<file path="config.mk">
export PLATFORM = ihp-sg13g2
export DESIGN_NAME = io_frame_sequencer
export DESIGN_NICKNAME = d
export VERILOG_FILES = /design/src/rtl/io_frame_pkg.sv /design/src/rtl/io_frame_watchdog.sv /design/src/rtl/io_frame_sequencer.sv
export SDC_FILE = /design/constraint.sdc
export NUM_CORES = 1
export LEC_CHECK = 0
export BUFFER_PORTS_ARGS = -buffer_cell sg13g2_buf_2
export CAP_MARGIN = 20
export CORE_MARGIN = 25
export CORE_UTILIZATION = 50
export DETAILED_ROUTE_END_ITERATION = 8
export PLACE_DENSITY = 0.87
export REMOVE_ABC_BUFFERS = 1
export SETUP_SLACK_MARGIN = 0.05
export SYNTH_ARGS = -nofsm -noshare
export SYNTH_HDL_FRONTEND = slang
export SYNTH_SLANG_ARGS = --single-unit
</file>
<file path="constraint.sdc">
create_clock -name clk -period 1.1 [get_ports clk]
set_input_delay 0.165 -clock clk [delete_from_list [all_inputs] [get_ports clk]]
set_output_delay 0.165 -clock clk [all_outputs]
set_load 0.1 [all_outputs]
</file>
<file path="src/rtl/io_frame_pkg.sv">
// Shared definitions for the UART frame sequencer: FSM encoding and byte constants.
package io_frame_pkg;

  typedef enum logic [1:0] {
    RECV        = 2'd0,
    COMPUTE_IN  = 2'd1,
    COMPUTE_OUT = 2'd2,
    SEND        = 2'd3
  } frame_state_t;

  localparam int BYTE_BITS = 8;
  localparam logic [BYTE_BITS-1:0] DROP_COUNT_MAX = 8'd255;

endpackage

</file>
<file path="src/rtl/io_frame_watchdog.sv">
// Idle-clock watchdog: counts enabled clocks with no activity and pulses expire
// on the clock where the count would reach TimeoutClocks-1.
module io_frame_watchdog #(
  parameter int TimeoutClocks = 1024
) (
  input  logic clk,
  input  logic rst_n,
  input  logic clear,
  input  logic enable,
  output logic expire
);

  localparam int CNT_W = $clog2(TimeoutClocks);

  logic [CNT_W-1:0] idle_cnt;

  // Activity (clear) in the expiry cycle suppresses the timeout.
  assign expire = enable && !clear && (idle_cnt == CNT_W'(TimeoutClocks - 2));

  // Idle counter: restarts on activity, when disabled, or after firing.
  always_ff @(posedge clk or negedge rst_n) begin
    if (!rst_n) begin
      idle_cnt <= '0;
    end else if (clear || !enable || expire) begin
      idle_cnt <= '0;
    end else begin
      idle_cnt <= idle_cnt + CNT_W'(1);
    end
  end

endmodule

</file>
<file path="src/rtl/io_frame_sequencer.sv">
// Frame sequencer between the UART and a ready/valid computation: assembles
// input bytes big-endian, hands the frame over, collects the result and
// serializes it MSB byte first, throttling the host through clear_to_send_out_n.
module io_frame_sequencer
  import io_frame_pkg::*;
#(
  parameter int InputBytes    = 1,
  parameter int OutputBytes   = 1,
  parameter int TimeoutClocks = 1024
) (
  input  logic                          clk,
  input  logic                          rst_n,
  input  logic [BYTE_BITS-1:0]          rx_byte,
  input  logic                          rx_byte_valid,
  output logic                          clear_to_send_out_n,
  output logic [BYTE_BITS*InputBytes-1:0]  flat_input,
  output logic                          flat_input_valid,
  input  logic                          flat_input_ready,
  input  logic [BYTE_BITS*OutputBytes-1:0] flat_output,
  input  logic                          flat_output_valid,
  output logic                          flat_output_ready,
  output logic [BYTE_BITS-1:0]          tx_byte,
  output logic                          tx_byte_valid,
  input  logic                          tx_byte_ready,
  output logic                          frame_error,
  output logic [BYTE_BITS-1:0]          dropped_count
);

  localparam int IN_W      = BYTE_BITS * InputBytes;
  localparam int OUT_W     = BYTE_BITS * OutputBytes;
  localparam int IN_CNT_W  = (InputBytes  > 1) ? $clog2(InputBytes)  : 1;
  localparam int OUT_CNT_W = (OutputBytes > 1) ? $clog2(OutputBytes) : 1;

  frame_state_t         state;
  frame_state_t         state_next;
  logic [IN_CNT_W-1:0]  in_cnt;
  logic [OUT_CNT_W-1:0] out_cnt;
  logic [OUT_W-1:0]     out_shift;
  logic                 in_last;
  logic                 out_last;
  logic                 wd_enable;
  logic                 wd_expire;

  assign tx_byte   = out_shift[OUT_W-1 -: BYTE_BITS];
  assign in_last   = (in_cnt == IN_CNT_W'(InputBytes - 1));
  assign out_last  = (out_cnt == OUT_CNT_W'(OutputBytes - 1));
  assign wd_enable = (state == RECV) && (in_cnt != '0);

  io_frame_watchdog #(
    .TimeoutClocks(TimeoutClocks)
  ) u_watchdog (
    .clk    (clk),
    .rst_n  (rst_n),
    .clear  (rx_byte_valid),
    .enable (wd_enable),
    .expire (wd_expire)
  );

  // Next-state decode; also feeds the registered clear-to-send output.
  always_comb begin
    state_next = state;
    case (state)
      RECV:        if (rx_byte_valid && in_last)      state_next = COMPUTE_IN;
      COMPUTE_IN:  if (flat_input_ready)              state_next = COMPUTE_OUT;
      COMPUTE_OUT: if (flat_output_valid)             state_next = SEND;
      SEND:        if (tx_byte_ready && out_last)     state_next = RECV;
      default:                                        state_next = RECV;
    endcase
  end

  // Sequencer FSM with registered handshake outputs and shift registers.
  always_ff @(posedge clk or negedge rst_n) begin
    if (!rst_n) begin
      state               <= RECV;
      clear_to_send_out_n <= 1'b1;
      flat_input          <= '0;
      flat_input_valid    <= 1'b0;
      flat_output_ready   <= 1'b0;
      out_shift           <= '0;
      tx_byte_valid       <= 1'b0;
      frame_error         <= 1'b0;
      dropped_count       <= '0;
      in_cnt              <= '0;
      out_cnt             <= '0;
    end else begin
      state               <= state_next;
      clear_to_send_out_n <= (state_next != RECV);
      frame_error         <= 1'b0;

      if (rx_byte_valid && (state != RECV) && (dropped_count != DROP_COUNT_MAX)) begin
        dropped_count <= dropped_count + 8'd1;
      end

      case (state)
        RECV: begin
          if (rx_byte_valid) begin
            flat_input <= (flat_input << BYTE_BITS) | IN_W'(rx_byte);
            if (in_last) begin
              in_cnt           <= '0;
              flat_input_valid <= 1'b1;
            end else begin
              in_cnt <= in_cnt + IN_CNT_W'(1);
            end
          end else if (wd_expire) begin
            in_cnt      <= '0;
            frame_error <= 1'b1;
          end
        end
        COMPUTE_IN: begin
          if (flat_input_ready) begin
            flat_input_valid  <= 1'b0;
            flat_output_ready <= 1'b1;
          end
        end
        COMPUTE_OUT: begin
          if (flat_output_valid) begin
            out_shift         <= flat_output;
            flat_output_ready <= 1'b0;
            tx_byte_valid     <= 1'b1;
            out_cnt           <= '0;
          end
        end
        SEND: begin
          if (tx_byte_ready) begin
            out_shift <= out_shift << BYTE_BITS;
            if (out_last) begin
              tx_byte_valid <= 1'b0;
              out_cnt       <= '0;
            end else begin
              out_cnt <= out_cnt + OUT_CNT_W'(1);
            end
          end
        end
        default: ;
      endcase
    end
  end

endmodule

</file>
==> results of run 1 <==
## through the flow
| stage | cell area (um^2) | TNS [ns] | total power (uW) |
|---|---|---|---|
| 2_1_floorplan | 2350 | -0.474 | 4370 |
| 3_3_place_gp | 2890 | 0 | 4920 |
| 3_5_place_dp | 2890 | 0 | 5000 |
| 4_1_cts | 2990 | 0 | 5400 |
| 5_1_grt | 3020 | 0 | 5630 |
| 6_report | 3020 | 0 | 5390 |
## state kept, by name, summed over array words and instances (netlist names)
register / count
state: 2
flat_output_ready: 1
dropped_count: 8
tx_byte_valid: 1
flat_input_valid: 1
flat_input: 8
tx_byte: 8
clear_to_send_out_n: 1
## layer usage
metal / wire (um) / up-vias / GRT usage (%) / part of all wire (%)
Metal1: - / 581 / - / -
Metal2: 2730 / 503 / 13.1 / 53
Metal4: 178 / 0 / 0 / 3.4
Metal3: 2270 / 36 / 8.36 / 44
Metal5: 0 / - / 0 / 0
## worst paths after layout
path	from	endpoint	slack, ns
max in group asynchronous	rst_n	flat_input[4]	0.66
min in group asynchronous	rst_n	flat_input_valid	0.17
setup reg to reg	state[0]	dropped_count[5]	0.12
hold reg to reg	tx_byte[0]	tx_byte[0]	0.30
hold / removal	rx_byte[3]	flat_input[3]	0.14
setup / recovery	state[0]	dropped_count[5]	0.12
## area by class of cell
cell class	instances	area share [%]
clock buffers	9	2.70
clock inverters	2	0.361
inverters	7	1.26
multi-input cells	77	27.9
flip-flops and latches	30	48.7
tie cells	1	0.240
repair buffers	63	18.9
## worst register-to-register path: stages (launching register included)
cell and delay (ns):
dfrbpq_1 0.21, or2_2 0.11, nand3_1 0.09, buf_4 0.10
nor3_1 0.15, mux2_1 0.20
## kinds of logic after synthesis
family | count (synthesis)
buffers and inverters | 12
AOI/OAI and AO/OA | 32
and+or+nand+nor | 32
DFF | 30
muxes | 11
other | 1
xor gates and xnor gates | 2
## timing repair
action / CTS / global route
cloned: 0 / 0
pin swaps: 1 / 0
endpoints found under the setup margin: 8 / 3
gates resized for setup: 0 / 1
setup buffers: 1 / 1
## cells in the mapped netlist
master     n  share of area, %
dfrbpq_1  30                61
o21ai_1   15               5.7
nand2_1   13               3.9
mux2_1    10               7.6
a21oi_1    8               3.0
a22oi_1    8               3.6
inv_1      7               1.6
nand3_1    5               1.9
nor2_1     5               1.5
buf_1      4               1.2
nor3_1     2              0.76
a21o_1     1              0.53
and2_1     1              0.38
and3_1     1              0.53
buf_8      1              0.98
mux4_1     1               1.6
nand2b_1   1              0.38
nor2_2     1              0.45
nor3_2     1              0.68
nor4_1     1              0.45
or2_2      1              0.45
tielo      1              0.30
xnor2_1    1              0.61
xor2_1     1              0.61
## report_power, final
group	switching, uW	total [uW]	internal, uW
Combinational	2040	2640	602
Sequential	220	2360	2140
Clock	232	398	165
Total	2490	5390	2900
## cell usage in the layout, fill, tap and decap left out
master and count:
a21o_1 1, a21oi_1 8, a22oi_1 8, and2_1 1, and3_1 1, buf_1 10, buf_2 59, buf_4 3
dfrbpq_1 30, inv_1 9, mux2_1 10, mux4_1 1, nand2_1 13, nand2b_1 1, nand3_1 5, nor2_1 5
nor2_2 1, nor3_1 2, nor3_2 1, nor4_2 1, o21ai_1 15, or2_2 1, tielo 1, xnor2_1 1
xor2_1 1
==> metrics.cfg, run 1 <==
[outcome]
status = finished clean

[route]
drtAntennaViolNets = 0
wl_per_cell_um = 27.4
drc = 0
detail_route.first_pass.iterations = 4
via_per_inst = 5.93
via_count = 1120
first_iter_violations = 108
finalWirelength_um = 5170

[synthesis]
avgSynthCellArea_um2 = 20.0
synth-simple-area-share_pct = 11.4
ys_ff_latch = 30
syn_area_um2 = 2400
ys_seq_area_share_pct = 61.3
synth_compound_area_share_pct = 12.8
synth_cell_types = 24
synth_cells = 120
ys_warn_count = 1
yosys.area_share.xor_xnor_pct = 1.21
synth_comb_area_leader = compound AO/OA/AOI/OAI gates
synthMuxAreaShare_pct = 9.15

[final_layout]
regArea_um2 = 1470
antennaDiodeCount = 0
drive_gt1_share_pct = 34.9
final_util_pct = 68.4
multiInputGateArea_um2 = 842
fillCellCount = 207
area_growth_pct = 25.9
nets = 211
final_cell_count_no_fill = 189

[clocking]
ctsHoldBuffers = 0
clock_sinks = 30
clkLatencyLatePin_ns = 0.22
clk_pin_slew_worst_paths_ns = 0.05
cts_tree = done
cts_root_buf = buf_2
cts_inserted_buffers = 9
clockBufferDepth = 2
cts-htree-levels = 3

[sta]
tightest_slew_ns = 0.223
finalWorstSetupSlack_ns = 0.118
rsz0062_at_grt = no
whs_ns = 0.135
final.min_clock_period_ns = 0.982
max_freq_ghz = 1.02
drv_fanout = 0
hold_viol_final = 0
max_slew_margin_pct = 91.1
slew_violations = 0
setup_viol = 0
finClkSkew_ns = 0.00421
final.period_utilization_pct = 89.2

[worst_hold_path]
hp-class = input port to register
min_path_cells = 2

[place]
gp_congestion = 0.572
dp_slack_ns = 0.0435
numPortBuffers = 49
hpwl_um = 4250
placed_cells = 176

[global_route]
grt_use_total_pct = 5.24
antenna_found_initial = 0
grt_pass1_wl_um = 7860
grt_pass1_vias = 1188
grt_start_max_net_pins = 9
grt-ovfl-total = 0

[floorplan]
rows = 17
dieWidth_um = 119
n_tap_cell = 0
die_h_um = 119
io_pins = 51
dieArea_um2 = 14200
core_um2 = 4410
start_util_pct = 54.4

[job]
max-cap-violations = 0

[worst_setup_path]
path_cells = or2_2, nand3_1, buf_4, nor3_1, mux2_1
startpoint_type = register
critPathCaptureType = register
worstSetupPathType = register to register
required_ns = 1.21
crit_family = simple AND/OR/NAND/NOR gates
worst-path-buf-inv = 1
slowest_stage = dfrbpq_1
worst_path_largest_cell_delay_ns = 0.21
ff2ff_path_depth = 5
cp_num_cells = 5
crit_path_max_fanout = 5
cp.arrival_ns = 1.09

[power]
ir_worst_vdd_v = 0.0158
power_density_nw_per_um2 = 1790
p_leak_uw = 0.107

No activity file was read; power rests on OpenSTA's default activity.
==> inputs of run 2 (changes only) <==
BUFFER_PORTS_ARGS = -buffer_cell sg13g2_buf_1   (was -buffer_cell sg13g2_buf_2)
CORE_MARGIN = unset   (was 25)
==> run 2 against run 1 <==
First-iteration DRC count decreased by 38%. Critical endpoint unchanged. Largest cell class unchanged. Critical path type unchanged. Utilization decreased by 1.2 points. Sequential share of layout area increased by 0.83 points.
==> metrics.cfg, run 2 (synthesis results as in run 1) <==
[outcome]
status = finished clean

[global_route]
grt_start_max_net_pins = 9  ; unchanged
grt_pass1_wl_um = 7340  ; -6.6%
grt_pass1_vias = 1110  ; -6.6%
antenna_found_initial = 0  ; unchanged
grt-ovfl-total = 0  ; unchanged
grt_use_total_pct = 6.45  ; +1.2 points

[clocking]
cts_root_buf = buf_2
cts_inserted_buffers = 9  ; unchanged
clock_sinks = 30  ; unchanged
cts_tree = done
clk_pin_slew_worst_paths_ns = 0.05  ; about the same
cts-htree-levels = 3  ; unchanged
clockBufferDepth = 2  ; unchanged
clkLatencyLatePin_ns = 0.23  ; about the same

[route]
drtAntennaViolNets = 0  ; unchanged
via_count = 1118  ; -0.18%
finalWirelength_um = 4820  ; -6.9%
via_per_inst = 5.92  ; -0.18%
top_layer = Metal4
route.metal4.wl_um = 186  ; +4.5%
drc = 0  ; unchanged
detail_route.first_pass.iterations = 4  ; unchanged
first_iter_violations = 67  ; -38%
wl_metal3_um = 2080  ; -8.5%
wl_per_cell_um = 25.5  ; -6.9%
metal2Wirelength_um = 2560  ; -6.3%

[floorplan]
dieWidth_um = 104  ; -13%
io_pins = 51  ; unchanged
core_um2 = 4410  ; unchanged
dieArea_um2 = 10900  ; -24%
start_util_pct = 54.4  ; unchanged
die_h_um = 104  ; -13%
rows = 17  ; unchanged
n_tap_cell = 0  ; unchanged

[worst_setup_path]
crit_family = simple AND/OR/NAND/NOR gates
worst-path-buf-inv = 1  ; unchanged
crit_path_max_fanout = 5  ; unchanged
path_cells = or2_2, nand3_1, buf_4, nor3_1, mux2_1
rr_endpoint = dropped_count[5]
critPathCaptureType = register
startpoint = state[1]
reg2reg_slack_ns = 0.15  ; +0.03 ns
ff2ff_path_depth = 5  ; unchanged
worstReg2RegStart = state[1]
worst_path_largest_cell_delay_ns = 0.20  ; about the same
required_ns = 1.22  ; about the same
cp.arrival_ns = 1.07  ; -0.02 ns
slowest_stage = dfrbpq_1
startpoint_type = register
worstSetupPathType = register to register

[worst_hold_path]
worstHoldStart = rx_byte[3]
min_path_cells = 2  ; unchanged
hp-class = input port to register
worst_hold_path.endpoint = flat_input[3]

[final_layout]
final_common_cell = buf_2
layout_common_cells = buf_2 (37), buf_1 (32), dfrbpq_1 (30)
final_util_pct = 67.3  ; -1.2 points
antennaDiodeCount = 0  ; unchanged
area_growth_pct = 23.8
drive_gt1_share_pct = 22.8  ; -12 points
final_cell_area_um2 = 2970  ; -1.7%
nets = 211  ; unchanged

[sta]
finClkSkew_ns = 0.00678  ; +0.00257 ns
max_freq_ghz = 1.05  ; +3.5%
tightest_slew_ns = 0.225  ; +0.00182 ns
max_slew_margin_pct = 91.0  ; about the same
rsz0062_at_grt = no
setup_viol = 0  ; unchanged
drv_fanout = 0  ; unchanged
final.period_utilization_pct = 86.2  ; -3.0 points
slew_violations = 0  ; unchanged
final.min_clock_period_ns = 0.948  ; -0.0335 ns
hold_viol_final = 0  ; unchanged

[place]
hpwl_um = 3760  ; -12%
dpl_cell_area_um2 = 2830  ; -1.9%
gp_congestion = 0.482  ; -16%
numPortBuffers = 49  ; unchanged

[power]
finalPower_uw = 5380  ; -0.25%
power_density_nw_per_um2 = 1810  ; +1.5%
p_leak_uw = 0.109  ; +2.5%
ir_worst_vdd_v = 0.0143  ; -9.2%

[job]
max-cap-violations = 0  ; unchanged

[run 2: cell count changes in the layout (fill, tap and decap cells not counted)]
cell and delta:
nor4_2 -1, buf_2 -22, nor4_1 +1, buf_1 +22
[run 2: layout make-up]
type	instances	area, um^2
Sequential cell	30	1470
Fill cell	202	1440
Multi-Input combinational cell	77	831
Timing Repair Buffer	63	530
Clock buffer	9	81.6
Inverter	7	38.1
Clock inverter	2	10.9
Tie cell	1	7.26
[run 2: worst max path at each step]
stage | endpoint | cells after the start | slack, ns
final | dropped_count[5] | 5 | 0.15
after floorplan | dropped_count[5] | 3 | -0.10
after detailed placement | dropped_count[5] | 4 | 0.11
after global routing | dropped_count[5] | 5 | 0.08
after CTS | tx_byte[3] | 4 | 0.09
after global placement | dropped_count[4] | 4 | 0.16
[run 2: stage by stage]
step	hold slack, ns	instances	worst slack [ns]	setup TNS, ns
4_1_cts	0.112	186	0.0881	0
2_1_floorplan	0.246	115	-0.104	-0.474
5_1_grt	0.0934	189	0.0805	0
3_5_place_dp	0.292	175	0.110	0
6_report	0.117	189	0.152	0
3_3_place_gp	0.284	175	0.156	0
[run 2: routing by layer]
metal / global-route usage (%) / up-vias
Metal1: - / 581
Metal2: 17.2 / 502
Metal3: 9.58 / 35
Metal4: 0 / 0
Metal5: 0 / -
[run 2: repair_timing]
| item | in CTS | in global routing |
|---|---|---|
| hold endpoints to repair | 0 | 0 |
| setup buffers | 0 | 3 |
| hold buffers | 0 | 0 |
| setup endpoints to repair | 0 | 14 |
| resized for setup | 0 | 0 |
[run 2: power by group]
group	switching (uW)	total, uW	internal, uW
Sequential	216	2350	2130
Clock	242	407	165
Combinational	2020	2620	603
==> inputs of run 3 (changes only) <==
PLACE_DENSITY = 0.88   (was 0.87)
SLEW_MARGIN = 20   (was unset)
==> run 3 against run 2 <==
Final cell count unchanged. Sequential share of layout area decreased by 0.18 points. Die area unchanged. Total power increased by 0.28%. Global-route usage increased by 0.63 points. Hold slack got worse by 0.0021 ns. First-iteration DRC count increased by 34%. Worst setup slack got worse by 0.012 ns. Fmax decreased by 1.3%. Via count increased by 3.4%. Clock skew decreased by 0.0012 ns. Largest cell class unchanged. Highest routed layer is now Metal5.
==> metrics.cfg, run 3 (synthesis results as in run 1) <==
[outcome]
status = finished clean

[worst_setup_path]
crit_family = simple AND/OR/NAND/NOR gates
slowest_stage = dfrbpq_1
path_cells = or2_2, nand3_1, buf_4, nor3_1, xnor2_1
worst_path_largest_cell_delay_ns = 0.20  ; about the same
worst-path-buf-inv = 1  ; unchanged
startpoint_type = register
cp_num_cells = 5  ; unchanged
critPathCaptureType = register
worstSetupPathType = register to register
crit_path_max_fanout = 5  ; unchanged
ff2ff_path_depth = 5  ; unchanged
cp.arrival_ns = 1.06  ; about the same
required_ns = 1.20  ; -0.02 ns

[route]
wl_per_cell_um = 27.5  ; +7.8%
metal2Wirelength_um = 2860  ; +12%
wl_metal3_um = 2130  ; +2.6%
drtAntennaViolNets = 0  ; unchanged
via_count = 1156  ; +3.4%
route.metal4.wl_um = 179  ; -3.8%
top_layer = Metal5
first_iter_violations = 90  ; +34%
finalWirelength_um = 5200  ; +7.8%
drc = 0  ; unchanged
via_per_inst = 6.12  ; +3.4%
detail_route.first_pass.iterations = 4  ; unchanged

[floorplan]
core_um2 = 4410  ; unchanged
io_pins = 51  ; unchanged
die_h_um = 104  ; unchanged
dieWidth_um = 104  ; unchanged
rows = 17  ; unchanged
dieArea_um2 = 10900  ; unchanged
start_util_pct = 54.4  ; unchanged
n_tap_cell = 0  ; unchanged

[sta]
drv_fanout = 0  ; unchanged
tightest_slew_ns = 0.222  ; -0.00254 ns
finClkSkew_ns = 0.00563  ; -0.00116 ns
max_freq_ghz = 1.04  ; -1.3%
hold_viol_final = 0  ; unchanged
final.period_utilization_pct = 87.3  ; +1.1 points
final.min_clock_period_ns = 0.960  ; +0.0120 ns
finalWorstSetupSlack_ns = 0.140  ; -0.0120 ns
slew_violations = 0  ; unchanged
setup_viol = 0  ; unchanged
max_slew_margin_pct = 91.1  ; +0.10 points
rsz0062_at_grt = no

[worst_hold_path]
min_path_cells = 2  ; unchanged
hp-class = input port to register

[clocking]
clockBufferDepth = 2  ; unchanged
clock_sinks = 30  ; unchanged
ctsHoldBuffers = 0  ; unchanged
cts_inserted_buffers = 9  ; unchanged
ctsResizeCount = 0  ; unchanged
cts_tree = done
clk_pin_slew_worst_paths_ns = 0.05  ; about the same
cts_root_buf = buf_2
cts-htree-levels = 3  ; unchanged
postCtsSetupRepairBufs = 0  ; unchanged
clkLatencyLatePin_ns = 0.23  ; about the same

[final_layout]
nets = 211  ; unchanged
layout_common_cells = buf_2 (38), buf_1 (31), dfrbpq_1 (30)
final_common_cell = buf_2
final_cell_count_no_fill = 189  ; unchanged
antennaDiodeCount = 0  ; unchanged
drive_gt1_share_pct = 23.3  ; +0.53 points
fillCellCount = 211  ; +4.5%
area_growth_pct = 24.2

[global_route]
grt_pass1_wl_um = 8010  ; +9.1%
antenna_found_initial = 0  ; unchanged
grt_start_max_net_pins = 9  ; unchanged
grt_use_total_pct = 7.08  ; +0.63 points
grt_pass1_vias = 1178  ; +6.1%
grt-ovfl-total = 0  ; unchanged

[place]
gp_congestion = 0.509  ; +5.7%
placed_cells = 176  ; +0.57%
numPortBuffers = 49  ; unchanged
hpwl_um = 4100  ; +9.0%
dp_slack_ns = 0.0333  ; -0.0767 ns

[job]
max-cap-violations = 0  ; unchanged

[power]
power_density_nw_per_um2 = 1810  ; about the same
ir_worst_vdd_v = 0.0118  ; -18%
p_leak_uw = 0.109  ; -0.33%

==> run 3: final timing paths <==
kind / startpoint / endpoint / slack [ns]
hold reg to reg: tx_byte[1] / tx_byte[1] / 0.30
hold / removal: rx_byte[3] / flat_input[3] / 0.12
min in group asynchronous: rst_n / tx_byte_valid / 0.27
max in group asynchronous: rst_n / tx_byte[0] / 0.50
setup / recovery: state[1] / dropped_count[3] / 0.14
setup reg to reg: state[1] / dropped_count[3] / 0.14
==> run 3: stage by stage <==
| step | utilization [%] | instance area [um^2] | TNS [ns] | total power (uW) | hold slack [ns] |
|---|---|---|---|---|---|
| final | 67.5 | 2980 | 0 | 5400 | 0.115 |
| after global routing | 67.5 | 2980 | 0 | 5640 | 0.0901 |
| after CTS | 66.9 | 2950 | 0 | 5390 | 0.105 |
| after detailed placement | 64.8 | 2860 | 0 | 4990 | 0.293 |
| after global placement | 64.8 | 2860 | 0 | 4890 | 0.283 |
| after floorplan | - | 2350 | -0.474 | 4370 | 0.246 |
==> run 3: final cells by class <==
class | instances | area (um^2) | area share (%)
clock buffer | 9 | 81.6 | 2.74
clock inverter | 2 | 10.9 | 0.365
inverter | 7 | 38.1 | 1.28
multi-input combinational | 77 | 831 | 27.9
sequential | 30 | 1470 | 49.3
tie | 1 | 7.26 | 0.244
timing repair buffer | 63 | 541 | 18.1
==> run 3: metal layers <==
| layer | up-vias | GRT usage [%] |
|---|---|---|
| Metal4 | 2 | 0 |
| Metal2 | 524 | 19.2 |
| Metal5 | - | 0 |
| Metal1 | 580 | - |
| Metal3 | 50 | 10.3 |
==> run 3: report_power, final <==
part | switching [uW] | total (uW) | internal (uW)
Combinational | 2030 | 2620 | 594
Sequential | 229 | 2360 | 2140
Clock | 241 | 406 | 165
Total | 2500 | 5400 | 2890
